File: src/rtl/one_wire_crc_engine.sv
// ---------------------------------------------------------------------------
// one_wire_crc_engine
//
// Bit-serial CRC engine for the 1-Wire datapath. It absorbs data LSB first,
// one bit on each cycle that i_bit_valid is high. The message length is
// chosen at run time and is sampled together with i_start. It covers the
// Dallas CRC-8 used for ROM and scratchpad data, and the CRC-16 used by
// memory commands.
//
// Two modes use the same hardware:
//  - Generate mode: send only the message. o_crc_data holds the CRC.
//  - Check mode: send the message followed by its CRC. o_crc_ok goes high
//    when the running register lands on RESIDUE.
//
// Ports
//   i_clk         system clock, rising edge
//   i_rst         asynchronous reset, active high
//   i_start       one-cycle pulse: load INIT, sample i_nbits, begin a run
//   i_nbits       number of message bits in this run
//   i_bit_in      serial data bit, LSB first
//   i_bit_valid   i_bit_in is valid this cycle
//   i_abort       cancel the current run without producing a result
//   o_busy        high from the cycle after start through the result cycle
//   o_crc_data    registered result (running ^ XOR_OUT)
//   o_crc_valid   one-cycle pulse when o_crc_data / o_crc_ok are updated
//   o_crc_ok      registered (running == RESIDUE) from the last completion
// ---------------------------------------------------------------------------
module one_wire_crc_engine #(
  parameter int               CRC_W   = 8,
  parameter logic [CRC_W-1:0] POLY    = 'h8C,
  parameter logic [CRC_W-1:0] INIT    = '0,
  parameter logic [CRC_W-1:0] XOR_OUT = '0,
  parameter logic [CRC_W-1:0] RESIDUE = '0,
  parameter int               CNT_W   = 10
) (
  input  logic             i_clk,
  input  logic             i_rst,
  input  logic             i_start,
  input  logic [CNT_W-1:0] i_nbits,
  input  logic             i_bit_in,
  input  logic             i_bit_valid,
  input  logic             i_abort,
  output logic             o_busy,
  output logic [CRC_W-1:0] o_crc_data,
  output logic             o_crc_valid,
  output logic             o_crc_ok
);

  typedef enum logic [1:0] {
    S_IDLE = 2'd0,
    S_CALC = 2'd1,
    S_DONE = 2'd2
  } state_t;

  state_t           r_state;
  state_t           w_nextState;
  logic [CRC_W-1:0] r_running;
  logic [CNT_W-1:0] r_bitCount;
  logic [CRC_W-1:0] r_crcData;
  logic             r_crcOk;

  logic             w_startAccept;
  logic             w_absorb;
  logic             w_lastBit;
  logic             w_fb;
  logic [CRC_W-1:0] w_stepped;

  // Abort takes priority over start, so a start that arrives in the same
  // cycle as an abort is dropped. The start cycle never absorbs a bit.
  assign w_startAccept = i_start & ~i_abort;
  assign w_absorb      = (r_state == S_CALC) & i_bit_valid & ~i_start & ~i_abort;
  assign w_lastBit     = w_absorb & (r_bitCount == CNT_W'(1));

  // Reflected LFSR step: shift right, and fold the polynomial back in
  // whenever the bit leaving the register differs from the incoming bit.
  always_comb begin
    w_fb      = r_running[0] ^ i_bit_in;
    w_stepped = (r_running >> 1) ^ (w_fb ? POLY : '0);
  end

  // State register.
  always_ff @(posedge i_clk or posedge i_rst) begin
    if (i_rst) begin
      r_state <= S_IDLE;
    end else begin
      r_state <= w_nextState;
    end
  end

  // Next-state logic and FSM outputs. A start in CALC or DONE restarts the
  // run as if it came from IDLE. That also cancels a result pulse that has
  // not yet been issued.
  always_comb begin
    w_nextState = r_state;
    o_busy      = 1'b0;
    o_crc_valid = 1'b0;
    case (r_state)
      S_IDLE: begin
        if (w_startAccept) begin
          w_nextState = (i_nbits == '0) ? S_DONE : S_CALC;
        end
      end
      S_CALC: begin
        o_busy = 1'b1;
        if (i_abort) begin
          w_nextState = S_IDLE;
        end else if (i_start) begin
          w_nextState = (i_nbits == '0) ? S_DONE : S_CALC;
        end else if (w_lastBit) begin
          w_nextState = S_DONE;
        end
      end
      S_DONE: begin
        o_busy      = 1'b1;
        o_crc_valid = 1'b1;
        if (i_abort) begin
          w_nextState = S_IDLE;
        end else if (i_start) begin
          w_nextState = (i_nbits == '0) ? S_DONE : S_CALC;
        end else begin
          w_nextState = S_IDLE;
        end
      end
      default: w_nextState = S_IDLE;
    endcase
  end

  // Datapath. The result registers load on the same edge that moves the
  // FSM into DONE, so the data is already visible while o_crc_valid is high.
  // A zero-length run completes straight from the start edge with INIT.
  always_ff @(posedge i_clk or posedge i_rst) begin
    if (i_rst) begin
      r_running  <= '0;
      r_bitCount <= '0;
      r_crcData  <= '0;
      r_crcOk    <= 1'b0;
    end else if (w_startAccept) begin
      r_running  <= INIT;
      r_bitCount <= i_nbits;
      if (i_nbits == '0) begin
        r_crcData <= INIT ^ XOR_OUT;
        r_crcOk   <= (INIT == RESIDUE);
      end else begin
        r_crcOk   <= 1'b0;
      end
    end else if (w_absorb) begin
      r_running  <= w_stepped;
      r_bitCount <= r_bitCount - CNT_W'(1);
      if (w_lastBit) begin
        r_crcData <= w_stepped ^ XOR_OUT;
        r_crcOk   <= (w_stepped == RESIDUE);
      end
    end
  end

  assign o_crc_data = r_crcData;
  assign o_crc_ok   = r_crcOk;

endmodule
File: config.mk
export PLATFORM = asap7
export DESIGN_NAME = one_wire_crc_engine
export DESIGN_NICKNAME = d
export VERILOG_FILES = /design/src/rtl/one_wire_crc_engine.sv
export SDC_FILE = /design/constraint.sdc
export NUM_CORES = 1
export LEC_CHECK = 0
export BUFFER_PORTS_ARGS = -buffer_cell BUFx2_ASAP7_75t_R
export CAP_MARGIN = 15
export CORE_UTILIZATION = 29
export CORNER = TC
export CTS_CLUSTER_DIAMETER = 30
export CTS_CLUSTER_SIZE = 16
export DETAILED_ROUTE_END_ITERATION = 16
export MAX_ROUTING_LAYER = M5
export PLACE_DENSITY_LB_ADDON = 0.2
export SETUP_SLACK_MARGIN = 30.0
export SLEW_MARGIN = 20
export SYNTH_ARGS = -nofsm -noshare
export SYNTH_HDL_FRONTEND = slang
export SYNTH_SLANG_ARGS = --single-unit
File: constraint.sdc
# times in ps, capacitances in fF
create_clock -name i_clk -period 334 [get_ports i_clk]
set_input_delay 33.4 -clock i_clk [delete_from_list [all_inputs] [get_ports i_clk]]
set_output_delay 33.4 -clock i_clk [all_outputs]
set_load 10 [all_outputs]
==> impl_metrics.yaml, run 1 <==
clock_network:
  cts_tree: "done"
  cts_buffers: 5
  root_buffer: "BUFx2"
  clk_latency_ps: 50
  post-cts-setup-buffers: 0
  htreeDepth: 2
  cts_sinks: 29
  path_clk_slew_ps: 28
  cts_buffer_depth: 2
power:
  ir_drop_v: 0.00128
  p_total_uw: 229
  power.density_nw_per_um2: 7590
  p_leak_nw: 20.5
sta:
  slew_headroom_pct: 70.8
  rsz0062_at_grt: "no"
  hold_ws_ps: 5.15
  fmaxAchievable_mhz: 3580
  period_needed_ps: 280
  setup_tns_ps: 0
  tightestPinTransition_ps: 93.5
  finalCritPeriodShare_pct: 83.7
  worst_slack_ps: 54.5
  finalHoldViolations: 0
  final_max_slew_viol_count: 0
  setup_viol_count_final: 0
  fin_skew_ps: 4.56
global_routing:
  grt.total_usage_pct: 6.60
  grt_max_degree: 30
  grt_pass1_vias: 1602
  grt_pass1_wl_um: 787
  gr-total-overflow: 0
floorplan:
  core_area_um2: 81.3
  initial_utilization_pct: 30.2
  die_area_um2: 125
  fp.dieW_um: 11.2
  dieHeight_um: 11.2
  placementRows: 33
  ios: 27
critical_path:
  crit_type: "reg -> reg"
  rrSetupSlack_ps: 54
  critPathArrivalTime_ps: 322
  crit_path_end_kind: "flip-flop"
  cp_cell_sequence: "AND5x2, AND5x2, AO32x1, OAI22x1"
  cp_top_family: "simple AND/OR/NAND/NOR gates"
  critPathMaxStageDelay_ps: 82
  reg2regPathDepth: 4
  crit_path_frequent_cell: "AND5x2"
  cp_num_cells: 4
  start_kind: "flip-flop"
  worstSetupStartpoint: "r_bitCount[5]$_DFFE_PP0P_"
  crit_path_end: "o_crc_data[2]$_DFFE_PP0P_"
  cp_num_buf_inv: 0
  worstReg2RegEnd: "o_crc_data[2]$_DFFE_PP0P_"
  path_max_fanout: 7
  r2r_start: "r_bitCount[5]$_DFFE_PP0P_"
  slowest_stage: "DFFASRHQNx1"
  required_ps: 376
cells_and_area:
  antenna_cells: 0
  finalInstanceArea_um2: 30.2
  layout-drive-gt1-share_pct: 36.2
  nets: 233
  multiInputGateArea_um2: 11.8
  fin_cells: 284
  finish.utilization_pct: 37.2
  area_growth_pct: 23.2
  ff_latch_area_um2: 11.0
  fillers: 438
yosys:
  synthTopCellsByCount: "DFFASRHQNx1, INVx1, OA211x2, AND3x1, NAND2x1"
  synthCells: 158
  synth_top_area_cell: "DFFASRHQNx1"
  yosys_warnings: 1
  syn_area_um2: 24.5
  synth_most_common_cell: "DFFASRHQNx1"
  synthDistinctLibCells: 36
  ys_seq_area_share_pct: 44.8
  ys.flop_type: "DFFASRHQNx1"
  synth_area_leaders: "DFFASRHQNx1, OA211x2, OAI22x1, INVx1, AND3x1"
  syn_avg_cell_area_um2: 0.155
  yosys.area.top_type_share_pct: 44.8
  ys_ff_latch: 29
  async_flop_share_pct: 100
outcome:
  run_status: "finished clean"
detailed_routing:
  num_vias: 1693
  detail_route.first_pass.iterations: 3
  vias_per_cell: 5.96
  drt-initial-drc-count: 62
  drcViolationCount: 0
  wire_per_inst_um: 1.75
  drt_wl_total_um: 496
  antenna_left: 0
placement:
  routabilityCongestion: 0.552
  pre_cts_slack_ps: 59.7
  io_buffers: 26
  dp_cells: 273
  place_area_um2: 29.0
  dpl.hpwl_um: 371
min_path:
  hold_path.class: "in -> async"
job:
  maxCapViolCount: 0
flip-flops by register name, indices dropped and copies added, names as in the netlist:
name        count
o_crc_ok        1
r_running       8
o_crc_data      8
r_bitCount     10
r_state         2
layout by cell type (no fill, tap or decap), types with 3 or more instances in the layout:
master	synthesis	layout
AND4x1	3	3
NAND2x1	9	9
BUFx2	3	33
OA211x2	12	12
OAI22x1	7	7
INVx1	22	22
AO21x1	8	8
AND3x1	10	10
OR2x2	4	4
OA21x2	3	3
AOI21x1	3	3
TIEHIx1	1	29
AND2x2	4	4
DFFASRHQNx1	29	29
AOI211x1	4	4
XNOR2x2	5	5
worst register-to-register path, delay by kind of cell (launching register included):
family | cells | stage delay [ps]
AOI/OAI and AO/OA | 2 | 89
DFF | 1 | 82
and+or+nand+nor | 2 | 102
cell type report:
| class | instances | area share, % |
|---|---|---|
| multi-input cells | 99 | 39.1 |
| flip-flops and latches | 29 | 36.4 |
| repair buffers | 30 | 7.77 |
| well taps | 66 | 6.37 |
| tie cells | 29 | 4.20 |
| inverters | 23 | 3.38 |
| clock buffers | 8 | 2.80 |
how the worst min path moves through the flow:
stage / endpoint / slack, ps / cells past startpoint / start
after floorplan: r_bitCount[8]$_DFFE_PP0P_ / 43 / 2 / i_nbits[8]
after global placement: o_crc_data[3]$_DFFE_PP0P_ / 57 / 1 / o_crc_data[3]$_DFFE_PP0P_
after detailed placement: o_crc_data[2]$_DFFE_PP0P_ / 58 / 1 / o_crc_data[2]$_DFFE_PP0P_
after CTS: r_bitCount[8]$_DFFE_PP0P_ / 6 / 3 / i_nbits[8]
after global routing: r_bitCount[3]$_DFFE_PP0P_ / 4 / 3 / i_rst
final: r_bitCount[3]$_DFFE_PP0P_ / 5 / 3 / i_rst
layer usage:
metal  track usage, %  up-vias  routed length, µm
M2               12.1      956                225
M4               1.43       20                 21
M6                  -        0                  0
M5               1.96        0                 19
M7                  -        -                  0
M3               9.43       64                229
M1                  -      653                  -
cell families after synthesis:
group / Yosys count / share of synthesized area [%]
compound gates: 44 / 22.4
xor+xnor: 7 / 4.58
buf+inv: 29 / 6.84
flops: 29 / 44.8
other cells: 1 / 0.178
simple gates: 48 / 21.2
repair_timing:
item	in CTS	in global routing
endpoints found under the hold margin	0	4
hold buffers	0	1
resized for setup	0	0
power by group:
| group | switching, mW | internal [mW] | total, mW |
|---|---|---|---|
| logic | 0.0275 | 0.0240 | 0.0515 |
| clock network | 0.0349 | 0.0430 | 0.0779 |
| registers | 0.0110 | 0.0889 | 0.0999 |
No activity file was read; power rests on OpenSTA's default activity.
==> run 2, diff against run 1 <==
- clock period: 334 -> 258 ps (I/O delays scaled with it)
==> impl_metrics.yaml, run 2 (same netlist as run 1, synthesis figures left out) <==
clock_network:
  root_buffer: "BUFx2"
  cts_sinks: 29
  cts_tree: "done"
  path_clk_slew_ps: 31
  cts_buffer_depth: 2
  clk_latency_ps: 51
  cts_buffers: 5
  htreeDepth: 2
sta:
  rsz0062_at_grt: "yes"
  finalHoldViolations: 0
  period_needed_ps: 235
  tightestPinTransition_ps: 88.3
  setup_tns_ps: 0
  final_max_slew_viol_count: 0
  fmaxAchievable_mhz: 4260
  fin_skew_ps: 5.73
  setup_viol_count_final: 0
  slew_headroom_pct: 72.4
  finalCritPeriodShare_pct: 91.0
critical_path:
  rrSetupSlack_ps: 23
  slowest_stage: "DFFASRHQNx1"
  cp_cell_sequence: "AND5x2, AND5x2, AO32x2, OAI22x1"
  r2r_start: "r_bitCount[8]$_DFFE_PP0P_"
  critPathArrivalTime_ps: 280
  worstSetupStartpoint: "r_bitCount[8]$_DFFE_PP0P_"
  path_max_fanout: 7
  crit_type: "reg -> reg"
  start_kind: "flip-flop"
  cp_num_buf_inv: 0
  cp_top_family: "simple AND/OR/NAND/NOR gates"
  crit_path_frequent_cell: "AND5x2"
  crit_path_end_kind: "flip-flop"
  critPathMaxStageDelay_ps: 67
  required_ps: 303
cells_and_area:
  largest_reg_flops: 10
  layout-drive-gt1-share_pct: 47.8
  nets: 266
  antenna_cells: 0
  fillers: 426
  area_growth_pct: 38.4
  finalInstanceArea_um2: 33.9
  layout_commonest_cell: "BUFx2"
  top_register: "r_bitCount"
  final_cell_mix: "BUFx2, BUFx3, DFFASRHQNx1, TIEHIx1, INVx1"
  finish.utilization_pct: 41.7
  fin_cells: 317
detailed_routing:
  vias_per_cell: 5.99
  drt-initial-drc-count: 35
  antenna_left: 0
  detail_route.first_pass.iterations: 4
  drcViolationCount: 0
  wire_per_inst_um: 1.74
  drt_wl_total_um: 550
  num_vias: 1900
job:
  maxCapViolCount: 0
min_path:
  hold_path.class: "in -> reg"
  min_from: "i_nbits[7]"
global_routing:
  grt.total_usage_pct: 7.27
  grt_max_degree: 30
  grt_pass1_vias: 1836
  gr-total-overflow: 0
  grt_pass1_wl_um: 887
outcome:
  run_status: "finished clean"
placement:
  routabilityCongestion: 0.567
  io_buffers: 26
  place_area_um2: 30.3
  dp_cells: 286
  dpl.hpwl_um: 398
floorplan:
  placementRows: 33
  dieHeight_um: 11.2
  initial_utilization_pct: 30.2
  die_area_um2: 125
  fp.dieW_um: 11.2
  ios: 27
  core_area_um2: 81.3
power:
  p_comb_share_pct: 30.7
  p_switching_uw: 104
  clkPwrFrac_pct: 28.3
  p_sw_share_pct: 34.2
  ir_drop_v: 0.00207
  seq_power_share_pct: 41.0
  power.density_nw_per_um2: 8980
  internal_power_uw: 200
  p_leak_nw: 26.2
==> run 2: cell count changes in the layout (fill, tap and decap cells not counted), moves of 2 or more <==
cell / delta
AND2x4: +2
AND3x1: -2
BUFx3: +30
BUFx10: -2
INVx1: -2
INVx2: +2
AND2x2: -2
AND3x4: +2
BUFx6f: +4
==> run 2: cell type report <==
cell class / count / area (µm²) / area share [%]
Tap cell: 66 / 1.92 / 5.67
Timing Repair Buffer: 63 / 5.48 / 16.2
Clock buffer: 7 / 0.612 / 1.80
Sequential cell: 29 / 11.0 / 32.4
Clock inverter: 1 / 0.0729 / 0.215
Multi-Input combinational cell: 99 / 12.5 / 36.9
Inverter: 23 / 1.05 / 3.09
Tie cell: 29 / 1.27 / 3.74
==> run 2: power by group through the flow <==
stage          registers, mW  logic, mW  clock network, mW
2_1_floorplan          0.130     0.0558                  0
3_3_place_gp           0.130     0.0745                  0
3_5_place_dp           0.130     0.0743                  0
4_1_cts                0.125     0.0922             0.0874
5_1_grt                0.126     0.0978             0.0909
6_report               0.125     0.0936             0.0862
==> run 2: worst paths after layout <==
kind                                             end  depth (start not counted)
max                        o_crc_data[7]$_DFFE_PP0P_                          4
min                        r_bitCount[7]$_DFFE_PP0P_                          4
max reg2reg                o_crc_data[7]$_DFFE_PP0P_                          4
min reg2reg                o_crc_data[2]$_DFFE_PP0P_                          1
max in group asynchronous  o_crc_data[0]$_DFFE_PP0P_                          3
min in group asynchronous  r_bitCount[9]$_DFFE_PP0P_                          3
==> run 2: worst register-to-register path: stages, from the launching register on <==
cell and delay (ps):
DFFASRHQNx1 67, AND5x2 46, AND5x2 42, AO32x2 53
OAI22x1 21
==> run 2: what timing repair did <==
item	in CTS	in global routing
setup endpoints to repair	18	26
setup buffers	17	4
gates resized for setup	17	2
hold buffers	1	1
pin swaps	11	7
endpoints found under the hold margin	1	1
==> run 2: metal layers <==
metal / vias to the layer above / wire length, µm / global-route usage, %
M4: 21 / 34 / 1.66
M1: 718 / - / -
M3: 90 / 254 / 10.4
M6: 0 / 0 / -
M5: 0 / 21 / 1.79
M2: 1071 / 240 / 13.5
M7: - / 0 / -
==> run 2: metrics by stage <==
| step | power [mW] | hold WS, ps | worst slack [ps] |
|---|---|---|---|
| final | 0.305 | 2.88 | 23.2 |
| after floorplan | 0.186 | 35.3 | 16.0 |
| after global routing | 0.315 | 2.64 | 15.9 |
| after detailed placement | 0.205 | 57.3 | 12.4 |
| after CTS | 0.305 | 2.59 | 22.9 |
| after global placement | 0.205 | 57.5 | 13.9 |
==> run 3, diff against run 2 <==
--- a/constraint.sdc
+++ b/constraint.sdc
@@ -4,2 +4,2 @@
 set_output_delay 25.8 -clock i_clk [all_outputs]
-set_load 10 [all_outputs]
+set_load 0.5 [all_outputs]
==> impl_metrics.yaml, run 3 (same netlist as run 1, synthesis figures left out) <==
critical_path:
  path_max_fanout: 5
  required_ps: 232
  crit_type: "reg -> out"
  crit_path_frequent_cell: "BUFx3"
  critPathMaxStageDelay_ps: 78
  critPathArrivalTime_ps: 209
  cp_top_family: "flip-flops"
  start_kind: "flip-flop"
  cp_num_buf_inv: 2
  slowest_stage: "DFFASRHQNx1"
  crit_path_end_kind: "primary output"
  cp_cell_sequence: "BUFx3, XOR2x2, BUFx3"
clock_network:
  cts_sinks: 29
  cts_buffers: 5
  path_clk_slew_ps: 30
  htreeDepth: 2
  root_buffer: "BUFx2"
  clk_latency_ps: 50
  cts_buffer_depth: 2
  cts_tree: "done"
job:
  maxCapViolCount: 0
power:
  power.density_nw_per_um2: 8840
  p_switching_uw: 96.9
  seq_power_share_pct: 42.5
  p_sw_share_pct: 32.8
  p_comb_share_pct: 28.6
  ir_drop_v: 0.00202
  p_total_uw: 295
  internal_power_uw: 198
  clkPwrFrac_pct: 28.9
  p_leak_nw: 25.2
sta:
  finalCritPeriodShare_pct: 91.2
  fmaxAchievable_mhz: 4250
  rsz0062_at_grt: "yes"
  slew_headroom_pct: 72.3
  fin_skew_ps: 5.25
  setup_tns_ps: 0
  final_max_slew_viol_count: 0
  tightestPinTransition_ps: 88.6
  finalHoldViolations: 0
  worst_slack_ps: 22.8
  period_needed_ps: 235
  setup_viol_count_final: 0
global_routing:
  grt.total_usage_pct: 7.17
  grt_max_degree: 30
  grt_pass1_vias: 1815
  grt_pass1_wl_um: 879
  gr-total-overflow: 0
detailed_routing:
  drcViolationCount: 0
  antenna_left: 0
  dr.max_layer_used: "M5"
  m3_length_um: 241
  num_vias: 1888
  vias_per_cell: 6.11
  drt_wl_total_um: 538
  wl_m4_um: 40
  detail_route.first_pass.iterations: 4
  wl_m2_um: 233
  wire_per_inst_um: 1.74
  drt-initial-drc-count: 47
floorplan:
  dieHeight_um: 11.2
  placementRows: 33
  ios: 27
  fp.dieW_um: 11.2
  initial_utilization_pct: 30.2
  die_area_um2: 125
  core_area_um2: 81.3
outcome:
  run_status: "finished clean"
cells_and_area:
  antenna_cells: 0
  final_cell_mix: "BUFx2, DFFASRHQNx1, TIEHIx1, BUFx3, INVx1"
  fin_cells: 309
  layout-drive-gt1-share_pct: 46.5
  ff_latch_area_um2: 11.0
  fillers: 421
  area_growth_pct: 36.1
  multiInputGateArea_um2: 12.7
  nets: 258
  largest_reg_flops: 10
  top_register: "r_bitCount"
  layout_commonest_cell: "BUFx2"
placement:
  io_buffers: 26
  dp_cells: 286
  routabilityCongestion: 0.567
  pre_cts_slack_ps: 12.4
  dpl.hpwl_um: 398
min_path:
  hold_path.class: "in -> reg"
## run 3: cell types whose count changed in the layout (fill, tap and decap cells not counted)
| cell | delta |
|---|---|
| BUFx3 | -8 |
| AND4x1 | -1 |
| AND4x2 | +1 |
| INVx1 | +1 |
| INVx2 | -1 |
| NAND3x1 | -1 |
| NAND3x2 | +1 |
## run 3: final timing paths
path,from,slack [ps],to,cells after the start
worst max-delay path,r_state[0]$_DFFE_PP0P_,23,o_busy,3
worst min-delay path,i_nbits[7],5,r_bitCount[7]$_DFFE_PP0P_,4
worst max register to register,r_bitCount[8]$_DFFE_PP0P_,25,o_crc_data[6]$_DFFE_PP0P_,4
worst min register to register,r_running[2]$_DFFE_PP0P_,56,o_crc_data[1]$_DFFE_PP0P_,1
max in group asynchronous,i_rst,226,r_bitCount[2]$_DFFE_PP0P_,3
min in group asynchronous,i_rst,5,o_crc_data[5]$_DFFE_PP0P_,3
## run 3: layout make-up
class                   instances  share of cell area, %
multi-input cells              99                   38.0
flip-flops and latches         29                   32.9
repair buffers                 55                   14.3
well taps                      66                   5.77
tie cells                      29                   3.80
inverters                      23                   3.10
clock buffers                   7                   1.83
clock inverters                 1                  0.218
## run 3: per-stage QoR
step                hold WS [ps]  util, %  cell area (µm²)
floorplan                   35.3        -             25.9
global placement            57.5     37.2             30.3
detailed placement          57.3     37.2             30.3
CTS                         2.59     40.7             33.1
global route               0.469     41.0             33.4
finish                      4.65     41.0             33.4
## run 3: layer usage
layer / global-route usage (%) / up-vias
M1: - / 701
M2: 13.6 / 1065
M3: 10.0 / 102
M4: 1.66 / 20
M5: 1.79 / 0
M6: - / 0
M7: - / -
## run 3: worst min-delay path, delay by kind of cell
| family | cells | cell delay [ps] |
|---|---|---|
| simple gates | 1 | 15 |
| buf+inv | 1 | 16 |
| compound gates | 2 | 16 |
## run 3: what timing repair did
item                                    4_1_cts  5_1_grt
setup buffers                                13        1
hold endpoints to repair                      1        0
endpoints found under the setup margin       17       25
pin swaps                                    11       10
hold buffers                                  1        0
gates resized for setup                      13        6
## run 3: power by group through the flow
| stage | clock (mW) | sequential, mW | combinational [mW] |
|---|---|---|---|
| 3_3_place_gp | 0 | 0.130 | 0.0683 |
| 2_1_floorplan | 0 | 0.130 | 0.0497 |
| 4_1_cts | 0.0874 | 0.125 | 0.0828 |
| 3_5_place_dp | 0 | 0.130 | 0.0681 |
| 6_report | 0.0852 | 0.125 | 0.0844 |
| 5_1_grt | 0.0903 | 0.126 | 0.0886 |
